## config.mk

```make
export PLATFORM = asap7
export DESIGN_NAME = apb3_requester
export DESIGN_NICKNAME = d
export VERILOG_FILES = /design/src/rtl/apb3_requester.sv
export SDC_FILE = /design/constraint.sdc
export NUM_CORES = 1
export LEC_CHECK = 0
export BUFFER_PORTS_ARGS = -buffer_cell BUFx4_ASAP7_75t_R
export CAP_MARGIN = 0
export CELL_PAD_IN_SITES_DETAIL_PLACEMENT = 1
export CELL_PAD_IN_SITES_GLOBAL_PLACEMENT = 1
export CORE_ASPECT_RATIO = 0.75
export CORE_MARGIN = 2.5
export CORE_UTILIZATION = 35
export CORNER = TC
export DETAILED_ROUTE_END_ITERATION = 8
export PLACE_DENSITY = 0.73
export SKIP_CTS_REPAIR_TIMING = 1
export SYNTH_ARGS = -nofsm -noshare
export SYNTH_HDL_FRONTEND = slang
export SYNTH_SLANG_ARGS = --single-unit
```

## constraint.sdc

```tcl
# times in ps, capacitances in fF
create_clock -name CLK -period 550 [get_ports CLK]
set_input_delay 110 -clock CLK [delete_from_list [all_inputs] [get_ports CLK]]
set_output_delay 110 -clock CLK [all_outputs]
set_load 10 [all_outputs]
```

## src/rtl/apb3_requester.sv

```systemverilog
// APB3 requester: valid/ready command in, SETUP/ACCESS transfer out, response held until RSP_READY.
// Latency: a handshake at edge t gives RSP_VALID in cycle t+3 plus wait states. The request side stalls until the response is consumed.
module apb3_requester #(
  parameter int ADDR_WIDTH     = 32,
  parameter int DATA_WIDTH     = 32,
  parameter int TIMEOUT_CYCLES = 16
) (
  input  logic                  CLK,
  input  logic                  RST_N,
  input  logic                  REQ_VALID,
  output logic                  REQ_READY,
  input  logic                  REQ_WRITE,
  input  logic [ADDR_WIDTH-1:0] REQ_ADDR,
  input  logic [DATA_WIDTH-1:0] REQ_WDATA,
  output logic                  RSP_VALID,
  input  logic                  RSP_READY,
  output logic [DATA_WIDTH-1:0] RSP_RDATA,
  output logic                  RSP_ERR,
  output logic                  RSP_TIMEOUT,
  output logic                  PSEL,
  output logic                  PENABLE,
  output logic                  PWRITE,
  output logic [ADDR_WIDTH-1:0] PADDR,
  output logic [DATA_WIDTH-1:0] PWDATA,
  input  logic [DATA_WIDTH-1:0] PRDATA,
  input  logic                  PREADY,
  input  logic                  PSLVERR
);

  localparam int CNT_W = (TIMEOUT_CYCLES > 1) ? $clog2(TIMEOUT_CYCLES + 1) : 1;
  localparam logic [CNT_W-1:0] TO_VAL = CNT_W'(TIMEOUT_CYCLES);
  localparam bit TO_EN = (TIMEOUT_CYCLES != 0);
  localparam logic [ADDR_WIDTH-1:0] ALIGN_MASK = ADDR_WIDTH'((DATA_WIDTH / 8) - 1);

  typedef enum logic [1:0] {IDLE, SETUP, ACCESS, RESP} state_t;

  state_t                state_q, state_d;
  logic [CNT_W-1:0]      cnt_q, cnt_d, cnt_inc;
  logic                  req_ready_q, req_ready_d;
  logic                  rsp_valid_q, rsp_valid_d;
  logic [DATA_WIDTH-1:0] rsp_rdata_q, rsp_rdata_d;
  logic                  rsp_err_q, rsp_err_d;
  logic                  rsp_timeout_q, rsp_timeout_d;
  logic                  psel_q, psel_d;
  logic                  penable_q, penable_d;
  logic                  pwrite_q, pwrite_d;
  logic [ADDR_WIDTH-1:0] paddr_q, paddr_d;
  logic [DATA_WIDTH-1:0] pwdata_q, pwdata_d;

  assign cnt_inc = cnt_q + 1'b1;

  always_comb begin
    state_d       = state_q;
    cnt_d         = cnt_q;
    rsp_rdata_d   = rsp_rdata_q;
    rsp_err_d     = rsp_err_q;
    rsp_timeout_d = rsp_timeout_q;
    pwrite_d      = pwrite_q;
    paddr_d       = paddr_q;
    pwdata_d      = pwdata_q;
    unique case (state_q)
      IDLE: begin
        if (REQ_VALID && req_ready_q) begin
          paddr_d  = REQ_ADDR;
          pwrite_d = REQ_WRITE;
          pwdata_d = REQ_WDATA;
          cnt_d    = '0;
          // Misaligned commands are answered locally without touching the bus.
          if (|(REQ_ADDR & ALIGN_MASK)) begin
            state_d       = RESP;
            rsp_err_d     = 1'b1;
            rsp_timeout_d = 1'b0;
            rsp_rdata_d   = '0;
          end else begin
            state_d = SETUP;
          end
        end
      end
      SETUP: state_d = ACCESS;
      ACCESS: begin
        if (PREADY) begin
          state_d       = RESP;
          rsp_rdata_d   = (pwrite_q || PSLVERR) ? '0 : PRDATA;
          rsp_err_d     = PSLVERR;
          rsp_timeout_d = 1'b0;
        end else begin
          cnt_d = cnt_inc;
          if (TO_EN && (cnt_inc == TO_VAL)) begin
            state_d       = RESP;
            rsp_rdata_d   = '0;
            rsp_err_d     = 1'b1;
            rsp_timeout_d = 1'b1;
          end
        end
      end
      RESP: if (RSP_READY) state_d = IDLE;
      default: state_d = IDLE;
    endcase
    // Handshake/bus strobes are decoded from the next state so they come straight from flops.
    req_ready_d = (state_d == IDLE);
    psel_d      = (state_d == SETUP) || (state_d == ACCESS);
    penable_d   = (state_d == ACCESS);
    rsp_valid_d = (state_d == RESP);
  end

  always_ff @(posedge CLK) begin
    if (RST_N) begin
      state_q       <= IDLE;
      cnt_q         <= '0;
      req_ready_q   <= 1'b0;
      rsp_valid_q   <= 1'b0;
      rsp_rdata_q   <= '0;
      rsp_err_q     <= 1'b0;
      rsp_timeout_q <= 1'b0;
      psel_q        <= 1'b0;
      penable_q     <= 1'b0;
      pwrite_q      <= 1'b0;
      paddr_q       <= '0;
      pwdata_q      <= '0;
    end else begin
      state_q       <= state_d;
      cnt_q         <= cnt_d;
      req_ready_q   <= req_ready_d;
      rsp_valid_q   <= rsp_valid_d;
      rsp_rdata_q   <= rsp_rdata_d;
      rsp_err_q     <= rsp_err_d;
      rsp_timeout_q <= rsp_timeout_d;
      psel_q        <= psel_d;
      penable_q     <= penable_d;
      pwrite_q      <= pwrite_d;
      paddr_q       <= paddr_d;
      pwdata_q      <= pwdata_d;
    end
  end

  assign REQ_READY   = req_ready_q;
  assign RSP_VALID   = rsp_valid_q;
  assign RSP_RDATA   = rsp_rdata_q;
  assign RSP_ERR     = rsp_err_q;
  assign RSP_TIMEOUT = rsp_timeout_q;
  assign PSEL        = psel_q;
  assign PENABLE     = penable_q;
  assign PWRITE      = pwrite_q;
  assign PADDR       = paddr_q;
  assign PWDATA      = pwdata_q;

endmodule

```

==> impl_results.md, run 1 <==
* Slowest cell delay on critical path at 86 ps
* Worst Path Required at 605 ps
* Total number of vias at 4733
* FF-to-FF End: PWRITE
* Die X at 20.48 um
* Crit path buffers/inverters at 1
* R2R Path Start: state_q[1]
* Top cells by area, synth: DFFHQNx1, OA211x2, NAND2x1
* Post-route ant nets at 0
* Post-Syn Area at 62.93 um2
* Largest net degree at the start of global routing at 123
* MaxCap Viol Count at 0
* Row count at 42
* Hold depth at 1
* Pre-CTS setup slack at 188.4 ps
* Slew Viols, Final at 0
* Wire per inst at 2.454 um
* CP Launch Type: register
* CTS tree: built
* Initial core utilization at 35.93%
* Busiest grt layer: M2
* Final WS setup at 196.2 ps
* Clock tree root driver cell: BUFx4
* Avg Vias per Cell at 6.396
* Post-synth ARST share at 0%
* Clock sink count at 110
* Max FO, Critical Path at 122
* Max Clk Rate at 2827 MHz
* Setup TNS Final at 0 ps
* Fill count at 1139
* HPWL after DPL at 1432 um
* Vias in the first global route at 4793
* Worst Max-Slew Pin Slew at 187.8 ps
* Residual DRC count at 0
* Dpl cell area at 83.40 um2
* Worst Hold End: RSP_ERR
* Fin crit share at 64.32%
* GR Util M2 at 11.77%
* Final nets at 754
* Total I/O pin count at 206
* CP Class: register to register
* Number of port buffers at 205
* Setup Viol. Count Final at 0
* Syn Inst Count at 468
* Count of cell types in the netlist at 32
* Worst path cell trace: AND2x4 -> NAND3x2 -> BUFx10 -> OA211x2
* ANT cells at 0
* Rel. slew slack at 41.31%
* Power density over the cells at 7746 nW/um2
* Number of synthesized register bits at 110
* Layout cell share with drive strength beyond 1 at 50.00%
* Post-synthesis sequential area ratio at 50.97%
* Layout area overhead at 36.72%
* Die ar. at 340.2 um2
* Placed cell count at 724
* GR Util All Layers at 6.359%
* M3 Usage GRT at 11.01%
* R2R Setup Slk at 196 ps
* Slowest CP cell: DFFHQNx1
* Commonest cells in the netlist: DFFHQNx1, INVx1, OA211x2, NAND2x1, AO32x1
* CTS Buffer Depth at 2
* GRT M4 Usage at 4.686%
* Routed wire length at 1816 um
* Total core area at 175.1 um2
* Crit-path leading delay family: flip-flops
* Lkg Pwr at 88.54 nW
* Placer Congestion at 0.5149
* Min Tclk post-route at 353.8 ps
* Critical path data arrival time at 408 ps
* GRT Residual Overflow at 0
* Non-Filler Instances at 740
* Total CTS buffers at 9
* RSZ-0062 raised after global routing: no
* Hold crit path type: register to register
* Synthesized area per cell at 0.1345 um2
* 1st-iter DRT viols at 182
* Path depth of the worst reg2reg path at 4
* Worst VDD drop at 0.002723 V
* Final hold violation count at 0
* Status: complete, no violations
* Top-area cell type share of the netlist area at 50.97%
* Final Instance Area at 86.04 um2
* Die H at 16.61 um
* Hold Crit Start: RSP_ERR
* Area leader, netlist: DFFHQNx1
* Clock Latency Late Sink at 67 ps
* H-tree Lvls at 3
* First-pass GRT wire length at 2709 um
* Clock Skew at 4.928 ps
* Synth Net Count at 571
* Top_reg_cell synth: DFFHQNx1
* Reg clk slew, reported paths at 32 ps
* Crit end category: register
* Synthesis Warnings at 1
* 1st-pass router iterations at 4
-- power by group --
group	switching, mW	internal (mW)
logic	0.131	0.0869
registers	0.0150	0.272
clock network	0.0813	0.0803
total	0.227	0.439
-- registers in the layout (all words and copies together) (netlist names) --
register / cells
PADDR: 32
PWDATA: 32
RSP_RDATA: 32
cnt_q: 5
state_q: 2
PENABLE: 1
PSEL: 1
PWRITE: 1
REQ_READY: 1
RSP_ERR: 1
RSP_TIMEOUT: 1
RSP_VALID: 1
-- final cells by class --
class / count / area (um2) / share of cell area, %
clock inverter: 3 / 0.5249 / 0.6101
timing repair buffer: 206 / 21.13 / 24.56
multi-input combinational: 210 / 22.58 / 26.25
sequential: 110 / 32.08 / 37.28
inverter: 114 / 5.161 / 5.999
tap: 84 / 2.449 / 2.847
clock buffer: 13 / 2.114 / 2.457
-- per-layer routing --
| metal | wire, um | part of all wire [%] |
|---|---|---|
| M6 | 0 | 0 |
| M7 | 0 | 0 |
| M5 | 200 | 11 |
| M4 | 245 | 13 |
| M3 | 754 | 42 |
| M2 | 616 | 34 |
-- cell families (layout without fill, tap and decap cells) --
| logic type | Yosys count | after routing | synth area share (%) |
|---|---|---|---|
| flip-flops | 110 | 110 | 50.97 |
| AO/OA/AOI/OAI | 112 | 112 | 20.97 |
| AND/OR/NAND/NOR | 95 | 95 | 14.13 |
| buffers and inverters | 148 | 336 | 13.14 |
| XOR/XNOR | 3 | 3 | 0.7878 |
-- worst max path at each step --
stage,start,end,slack (ps),depth (start not counted)
after detailed placement,RST_N,RSP_RDATA[30],188,4
final,state_q[1],PWRITE,196,4
after global placement,RST_N,RSP_RDATA[30],193,4
after global routing,state_q[1],PWDATA[2],168,4
after floorplan,RST_N,RSP_RDATA[30],286,5
after CTS,state_q[1],PWDATA[14],220,4
-- cells in the final DEF, fill, tap and decap left out --
cell          instances
BUFx4               214
DFFHQNx1            110
INVx1               110
OA211x2              67
NAND2x1              66
AO32x1               20
AO32x2               12
OA21x2                7
AND3x1                6
NOR2x1                6
NOR2x2                4
AND2x2                4
AO21x1                3
INVx5                 2
INVx3                 2
OR3x1                 2
AOI211x1              2
XNOR2x2               2
BUFx10                2
BUFx24                2
INVx2                 1
AND2x4                1
NAND3x2               1
OR2x2                 1
INVx6                 1
OR4x2                 1
AND3x2                1
AOI22x1               1
XOR2x1                1
OR2x4                 1
AND4x1                1
CKINVDCx6p67          1
BUFx4f                1
-- through the flow --
step           total power [mW]  utilization (%)  hold slack (ps)
2_1_floorplan            0.4566                -            56.68
5_1_grt                  0.6866            49.13            59.46
6_report                 0.6665            49.13            58.40
3_5_place_dp             0.5171            47.62            58.87
4_1_cts                  0.6715            49.13            59.26
3_3_place_gp             0.5153            47.62            59.13
No activity file was read; power rests on OpenSTA's default activity.
==> run 2, diff against run 1 <==
--- a/config.mk
+++ b/config.mk
@@ -11,10 +11,10 @@
 export CELL_PAD_IN_SITES_GLOBAL_PLACEMENT = 1
 export CORE_ASPECT_RATIO = 0.75
 export CORE_MARGIN = 2.5
-export CORE_UTILIZATION = 35
+export CORE_UTILIZATION = 34
 export CORNER = TC
 export DETAILED_ROUTE_END_ITERATION = 8
-export PLACE_DENSITY = 0.73
+export PLACE_DENSITY = 0.74
 export SKIP_CTS_REPAIR_TIMING = 1
 export SYNTH_ARGS = -nofsm -noshare
 export SYNTH_HDL_FRONTEND = slang
==> constraint.sdc (replaced) <==
# times in ps, capacitances in fF
create_clock -name CLK -period 290 [get_ports CLK]
set_input_delay 58 -clock CLK [delete_from_list [all_inputs] [get_ports CLK]]
set_output_delay 58 -clock CLK [all_outputs]
set_load 10 [all_outputs]
==> run 2 against run 1 <==
Critical path depth stayed put. Largest power group unchanged. Cell area fell by 0.36%. Via count is 1.6% lower. Highest routed layer unchanged. Hold slack worse by 48 ps. Largest cell class unchanged. Clock power grew 41%. Flip-flop and latch count unchanged. Sequential power grew 89%. Global-route usage about the same.
==> impl_results.md, run 2 (synthesized netlist as in run 1, its figures left out) <==
* Slew Viols, Final at 0 (unchanged)
* HPWL after DPL at 1479 um (was 1432 um)
* Clock sink count at 110 (unchanged)
* 1st-pass router iterations at 3 (was 4)
* Fin crit share at 93.57% (was 64.32%)
* Worst VDD drop at 0.005148 V (was 0.002723 V)
* Layout cell share with drive strength beyond 1 at 50.38% (was 50.00%)
* RSZ-0062 raised after global routing: no (unchanged)
* Crit end category: register (unchanged)
* First-pass GRT wire length at 2748 um (was 2709 um)
* Wire per inst at 2.487 um (was 2.454 um)
* GRT M4 Usage at 4.896% (was 4.686%)
* CP Class: register to register (unchanged)
* ANT cells at 0 (unchanged)
* Setup Viol. Count Final at 0 (unchanged)
* Busiest grt layer: M3 (was M2)
* Hold WS at 10.46 ps (was 58.40 ps)
* Die X at 20.71 um (was 20.48 um)
* Max FO, Critical Path at 130 (was 122)
* Total CTS buffers at 9 (unchanged)
* 1st-iter DRT viols at 131 (was 182)
* Slowest CP cell: DFFHQNx1 (unchanged)
* Die H at 16.78 um (was 16.61 um)
* Total power at 1.192 mW (was 0.6665 mW)
* R2R Setup Slk at 19 ps (was 196 ps)
* Min Tclk post-route at 271.4 ps (was 353.8 ps)
* Slowest cell delay on critical path at 72 ps (was 86 ps)
* Clock Latency Late Sink at 69 ps (was 67 ps)
* Most common cell after layout, fill and taps aside: BUFx4 (unchanged)
* Worst Max-Slew Pin Slew at 132.6 ps (was 187.8 ps)
* Reg clk slew, reported paths at 34 ps (was 32 ps)
* Layout area overhead at 36.24% (was 36.72%)
* Worst Path Required at 344 ps (was 605 ps)
* Largest net degree at the start of global routing at 131 (was 123)
* Initial core utilization at 35.44% (was 35.93%)
* GR Util All Layers at 6.355% (was 6.359%)
* Setup TNS Final at 0 ps (unchanged)
* Hold crit path type: input port to register (was register to register)
* GR Util M2 at 10.71% (was 11.77%)
* GRT Residual Overflow at 0 (unchanged)
* Routed wire length at 1848 um (was 1816 um)
* Total number of vias at 4659 (was 4733)
* CTS Buffer Depth at 2 (unchanged)
* Status: complete, no violations (unchanged)
* M3 Usage GRT at 11.70% (was 11.01%)
* Total I/O pin count at 206 (unchanged)
* Total core area at 177.6 um2 (was 175.1 um2)
* Clock tree root driver cell: BUFx4 (unchanged)
* Most frequent cells in the layout: BUFx4, INVx1, DFFHQNx1 (was BUFx4, DFFHQNx1, INVx1)
* Vias in the first global route at 4866 (was 4793)
* Row count at 42 (unchanged)
* H-tree Lvls at 3 (unchanged)
* Post-route ant nets at 0 (unchanged)
* Avg Vias per Cell at 6.271 (was 6.396)
* Worst path cell trace: AND2x4 -> NAND3x2 -> BUFx24 -> OA211x2 (was AND2x4 -> NAND3x2 -> BUFx10 -> OA211x2)
* Max Clk Rate at 3685 MHz (was 2827 MHz)
* Placer Congestion at 0.5395 (was 0.5149)
* Power density over the cells at 13900 nW/um2 (was 7746 nW/um2)
* Final hold violation count at 0 (unchanged)
* CTS tree: built (unchanged)
* Critical path data arrival time at 325 ps (was 408 ps)
* Lkg Pwr at 88.64 nW (was 88.54 nW)
* Final nets at 758 (was 754)
* MaxCap Viol Count at 0 (unchanged)
* Number of port buffers at 205 (unchanged)
* CP Launch Type: register (unchanged)
* Die ar. at 347.5 um2 (was 340.2 um2)
* Clock Skew at 6.203 ps (was 4.928 ps)
* Residual DRC count at 0 (unchanged)
* Rel. slew slack at 58.57% (was 41.31%)
run 2: path summary, 6_finish.rpt:
check	start	depth (start not counted)	endpoint
max	state_q[1]	4	PADDR[22]
min	RST_N	2	RSP_ERR
max reg2reg	state_q[1]	4	PADDR[22]
min reg2reg	RSP_ERR	1	RSP_ERR
run 2: stage by stage:
stage / util (%) / worst slack (ps) / area, um2 / cells
3_3_place_gp: 47.27 / 14.39 / 83.95 / 727
3_5_place_dp: 47.27 / 7.791 / 83.95 / 727
2_1_floorplan: - / 43.74 / 62.93 / 468
5_1_grt: 48.28 / 2.181 / 85.73 / 743
6_report: 48.28 / 18.64 / 85.73 / 743
4_1_cts: 48.16 / 6.867 / 85.53 / 742
run 2: layer usage:
metal / vias to the layer above / routed length [um]
M2: 2343 / 596
M4: 154 / 250
M7: - / 0
M6: 0 / 0
M1: 1889 / -
M5: 0 / 213
M3: 273 / 787
run 2: power by group:
group / switching, mW / internal (mW)
combinational: 0.251 / 0.168
clock: 0.155 / 0.0745
sequential: 0.0271 / 0.516
run 2: layout make-up:
type,instances,area [um2]
fillers,1173,91.85
flip-flops and latches,110,32.09
multi-input cells,210,22.69
repair buffers,210,21.77
inverters,114,5.161
well taps,84,2.449
clock buffers,10,1.035
clock inverters,5,0.5395
run 2: critical path, delay by kind of cell, from the launching register on:
family | cells | cell delay (ps)
AND/OR/NAND/NOR | 2 | 55
flip-flops | 1 | 72
AO/OA/AOI/OAI | 1 | 48
buffers and inverters | 1 | 42
==> run 3, diff against run 2 <==
--- a/config.mk
+++ b/config.mk
@@ -5,6 +5,7 @@
 export SDC_FILE = /design/constraint.sdc
 export NUM_CORES = 1
 export LEC_CHECK = 0
+export ABC_AREA = 1
 export BUFFER_PORTS_ARGS = -buffer_cell BUFx4_ASAP7_75t_R
 export CAP_MARGIN = 0
 export CELL_PAD_IN_SITES_DETAIL_PLACEMENT = 1
@@ -14,7 +15,7 @@
 export CORE_UTILIZATION = 34
 export CORNER = TC
 export DETAILED_ROUTE_END_ITERATION = 8
-export PLACE_DENSITY = 0.74
+export PLACE_DENSITY = 0.73
 export SKIP_CTS_REPAIR_TIMING = 1
 export SYNTH_ARGS = -nofsm -noshare
 export SYNTH_HDL_FRONTEND = slang
==> run 3 against run 2 <==
Final cell count increased by 12%. First-iteration DRC count is 43% lower. Fmax down 2.4%. Worst setup slack worse by 6.5 ps. Die area rose by 6.7%. Synthesized cell count increased by 17%. Critical path depth grew 4. Clock-buffer cell count grew 3.
==> impl_results.md, run 3 <==
* Status: complete, no violations (unchanged)
* Vias in the first global route at 5446 (was 4866)
* CTS Buffer Depth at 2 (unchanged)
* Synthesis Warnings at 1 (unchanged)
* Total core area at 194.4 um2 (was 177.6 um2)
* Wl on M2 at 609 um (was 596 um)
* Row count at 44 (was 42)
* Path depth of the worst reg2reg path at 8 (was 4)
* Most common cell after layout, fill and taps aside: BUFx4 (unchanged)
* Die ar. at 371.0 um2 (was 347.5 um2)
* Setup TNS Final at 0 ps (unchanged)
* Max Clk Rate at 3598 MHz (was 3685 MHz)
* Top cells by area, synth: DFFHQNx1, OA21x2, NAND2x1 (was DFFHQNx1, OA211x2, NAND2x1)
* M4 WL at 338 um (was 250 um)
* Worst VDD drop at 0.005746 V (was 0.005148 V)
* 1st-pass router iterations at 4 (was 3)
* Hold crit path type: input port to register (unchanged)
* CP Launch Type: register (unchanged)
* Worst Path Required at 343 ps (was 344 ps)
* Final WS setup at 12.09 ps (was 18.64 ps)
* Area leader, netlist: DFFHQNx1 (unchanged)
* Top-area cell type share of the netlist area at 46.64% (was 50.97%)
* Count of cell types in the netlist at 20 (was 32)
* R2R Path Start: state_q[0] (was state_q[1])
* Post-route ant nets at 0 (unchanged)
* Hold depth at 2 (unchanged)
* Max FO, Critical Path at 34 (was 130)
* Synthesized area per cell at 0.1255 um2 (was 0.1345 um2)
* 1st-iter DRT viols at 75 (was 131)
* Rel. slew slack at 57.99% (was 58.57%)
* Final nets at 841 (was 758)
* Synth Net Count at 651 (was 571)
* Number of port buffers at 205 (unchanged)
* Total number of vias at 5062 (was 4659)
* Critical path data arrival time at 331 ps (was 325 ps)
* Most frequent cell after synthesis: OA21x2
* Die H at 17.32 um (was 16.78 um)
* GR Util All Layers at 6.515% (was 6.355%)
* Residual DRC count at 0 (unchanged)
* Clock Latency Late Sink at 68 ps (was 69 ps)
* Placer Congestion at 0.5304 (was 0.5395)
* Pre-CTS setup slack at 25.43 ps (was 7.791 ps)
* Initial core utilization at 35.38% (was 35.44%)
* Post-synthesis sequential area ratio at 46.64% (was 50.97%)
* RSZ-0062 raised after global routing: no (unchanged)
* Clock tree root driver cell: BUFx4 (unchanged)
* Worst Max-Slew Pin Slew at 134.4 ps (was 132.6 ps)
* MaxCap Viol Count at 0 (unchanged)
* Hold Crit Start: REQ_ADDR[29] (was RST_N)
* Largest net degree at the start of global routing at 70 (was 131)
* Layout area overhead at 35.51% (was 36.24%)
* Crit end category: register (unchanged)
* Post-Syn Area at 68.77 um2 (was 62.93 um2)
* Fin crit share at 95.83% (was 93.57%)
* Hold WS at 12.48 ps (was 10.46 ps)
* Reg clk slew, reported paths at 34 ps (about the same)
* Wire per inst at 2.404 um (was 2.487 um)
* Worst Hold End: PADDR[29] (was RSP_ERR)
* First-pass GRT wire length at 2997 um (was 2748 um)
* FF-to-FF End: RSP_RDATA[26] (was PADDR[22])
* Power density over the cells at 15460 nW/um2 (was 13900 nW/um2)
* Final hold violation count at 0 (unchanged)
* ANT cells at 0 (unchanged)
* Clock Skew at 4.543 ps (was 6.203 ps)
* Routed wire length at 1998 um (was 1848 um)
* CTS tree: built (unchanged)
* H-tree Lvls at 3 (unchanged)
* Syn Inst Count at 548 (was 468)
* Most frequent cells in the layout: BUFx4, OA21x2, INVx1 (was BUFx4, INVx1, DFFHQNx1)
* Post-synth ARST share at 0% (unchanged)
* Min Tclk post-route at 277.9 ps (was 271.4 ps)
* Top_reg_cell synth: DFFHQNx1 (unchanged)
* CP Class: register to register (unchanged)
* M3 wire length at 831 um (was 787 um)
* Avg Vias per Cell at 6.091 (was 6.271)
* Layout cell share with drive strength beyond 1 at 49.53% (was 50.38%)
* Setup Viol. Count Final at 0 (unchanged)
* Number of synthesized register bits at 110 (unchanged)
* HPWL after DPL at 1607 um (was 1479 um)
* Die X at 21.42 um (was 20.71 um)
* Clock sink count at 110 (unchanged)
* Total I/O pin count at 206 (unchanged)
* GRT Residual Overflow at 0 (unchanged)
* Total CTS buffers at 9 (unchanged)
* Lkg Pwr at 100.1 nW (was 88.64 nW)
* Slew Viols, Final at 0 (unchanged)
* Commonest cells in the netlist: OA21x2, INVx1, DFFHQNx1, NAND2x1, AOI21x1 (was DFFHQNx1, INVx1, OA211x2, NAND2x1, AO32x1)
* R2R Setup Slk at 12 ps (was 19 ps)
## run 3: cell families after synthesis
| family | synth area share (%) |
|---|---|
| compound gates | 27.90 |
| xor+xnor | 0.2332 |
| buf+inv | 11.41 |
| flops | 46.64 |
| simple gates | 13.82 |
## run 3: cell type report
class,instances,area [um2]
well taps,88,2.566
flip-flops and latches,110,32.08
clock inverters,3,0.5395
fillers,1307,101.2
clock buffers,13,1.983
multi-input cells,286,28.85
inverters,119,5.234
repair buffers,212,21.94
## run 3: power breakdown
group | internal [mW] | switching [mW]
logic | 0.221 | 0.360
registers | 0.543 | 0.0188
clock network | 0.142 | 0.156
## run 3: worst max-delay path by stage
stage,endpoint,startpoint,slack [ps]
6_report,RSP_RDATA[26],state_q[0],12
2_1_floorplan,PADDR[10],REQ_READY,9
4_1_cts,RSP_RDATA[8],state_q[0],20
5_1_grt,RSP_RDATA[26],state_q[0],2
3_3_place_gp,RSP_RDATA[22],REQ_VALID,27
3_5_place_dp,RSP_RDATA[8],state_q[0],25
## run 3: metal layers
layer | GRT usage, % | part of all wire, %
M4 | 6.255 | 17
M6 | 0 | 0
M2 | 10.21 | 30
M3 | 11.82 | 42
M7 | 0 | 0
M5 | 4.201 | 11
## run 3: worst max-delay path: stages, from the launching register on
cell      delay (ps)
DFFHQNx1          77
NAND2x2           30
INVx2             13
NAND2x2           16
NOR2x2            17
AOI21x1           18
BUFx6f            35
NAND2x1           20
AOI21x1           15
## run 3: stage by stage
step                cells  total power, mW  utilization (%)  area, um2
detailed placement    815            1.171            46.65      90.67
CTS                   831            1.456            47.94      93.20
finish                831            1.441            47.94      93.20
global route          831            1.486            47.94      93.20
global placement      815            1.166            46.65      90.67
floorplan             548            1.013                -      68.77
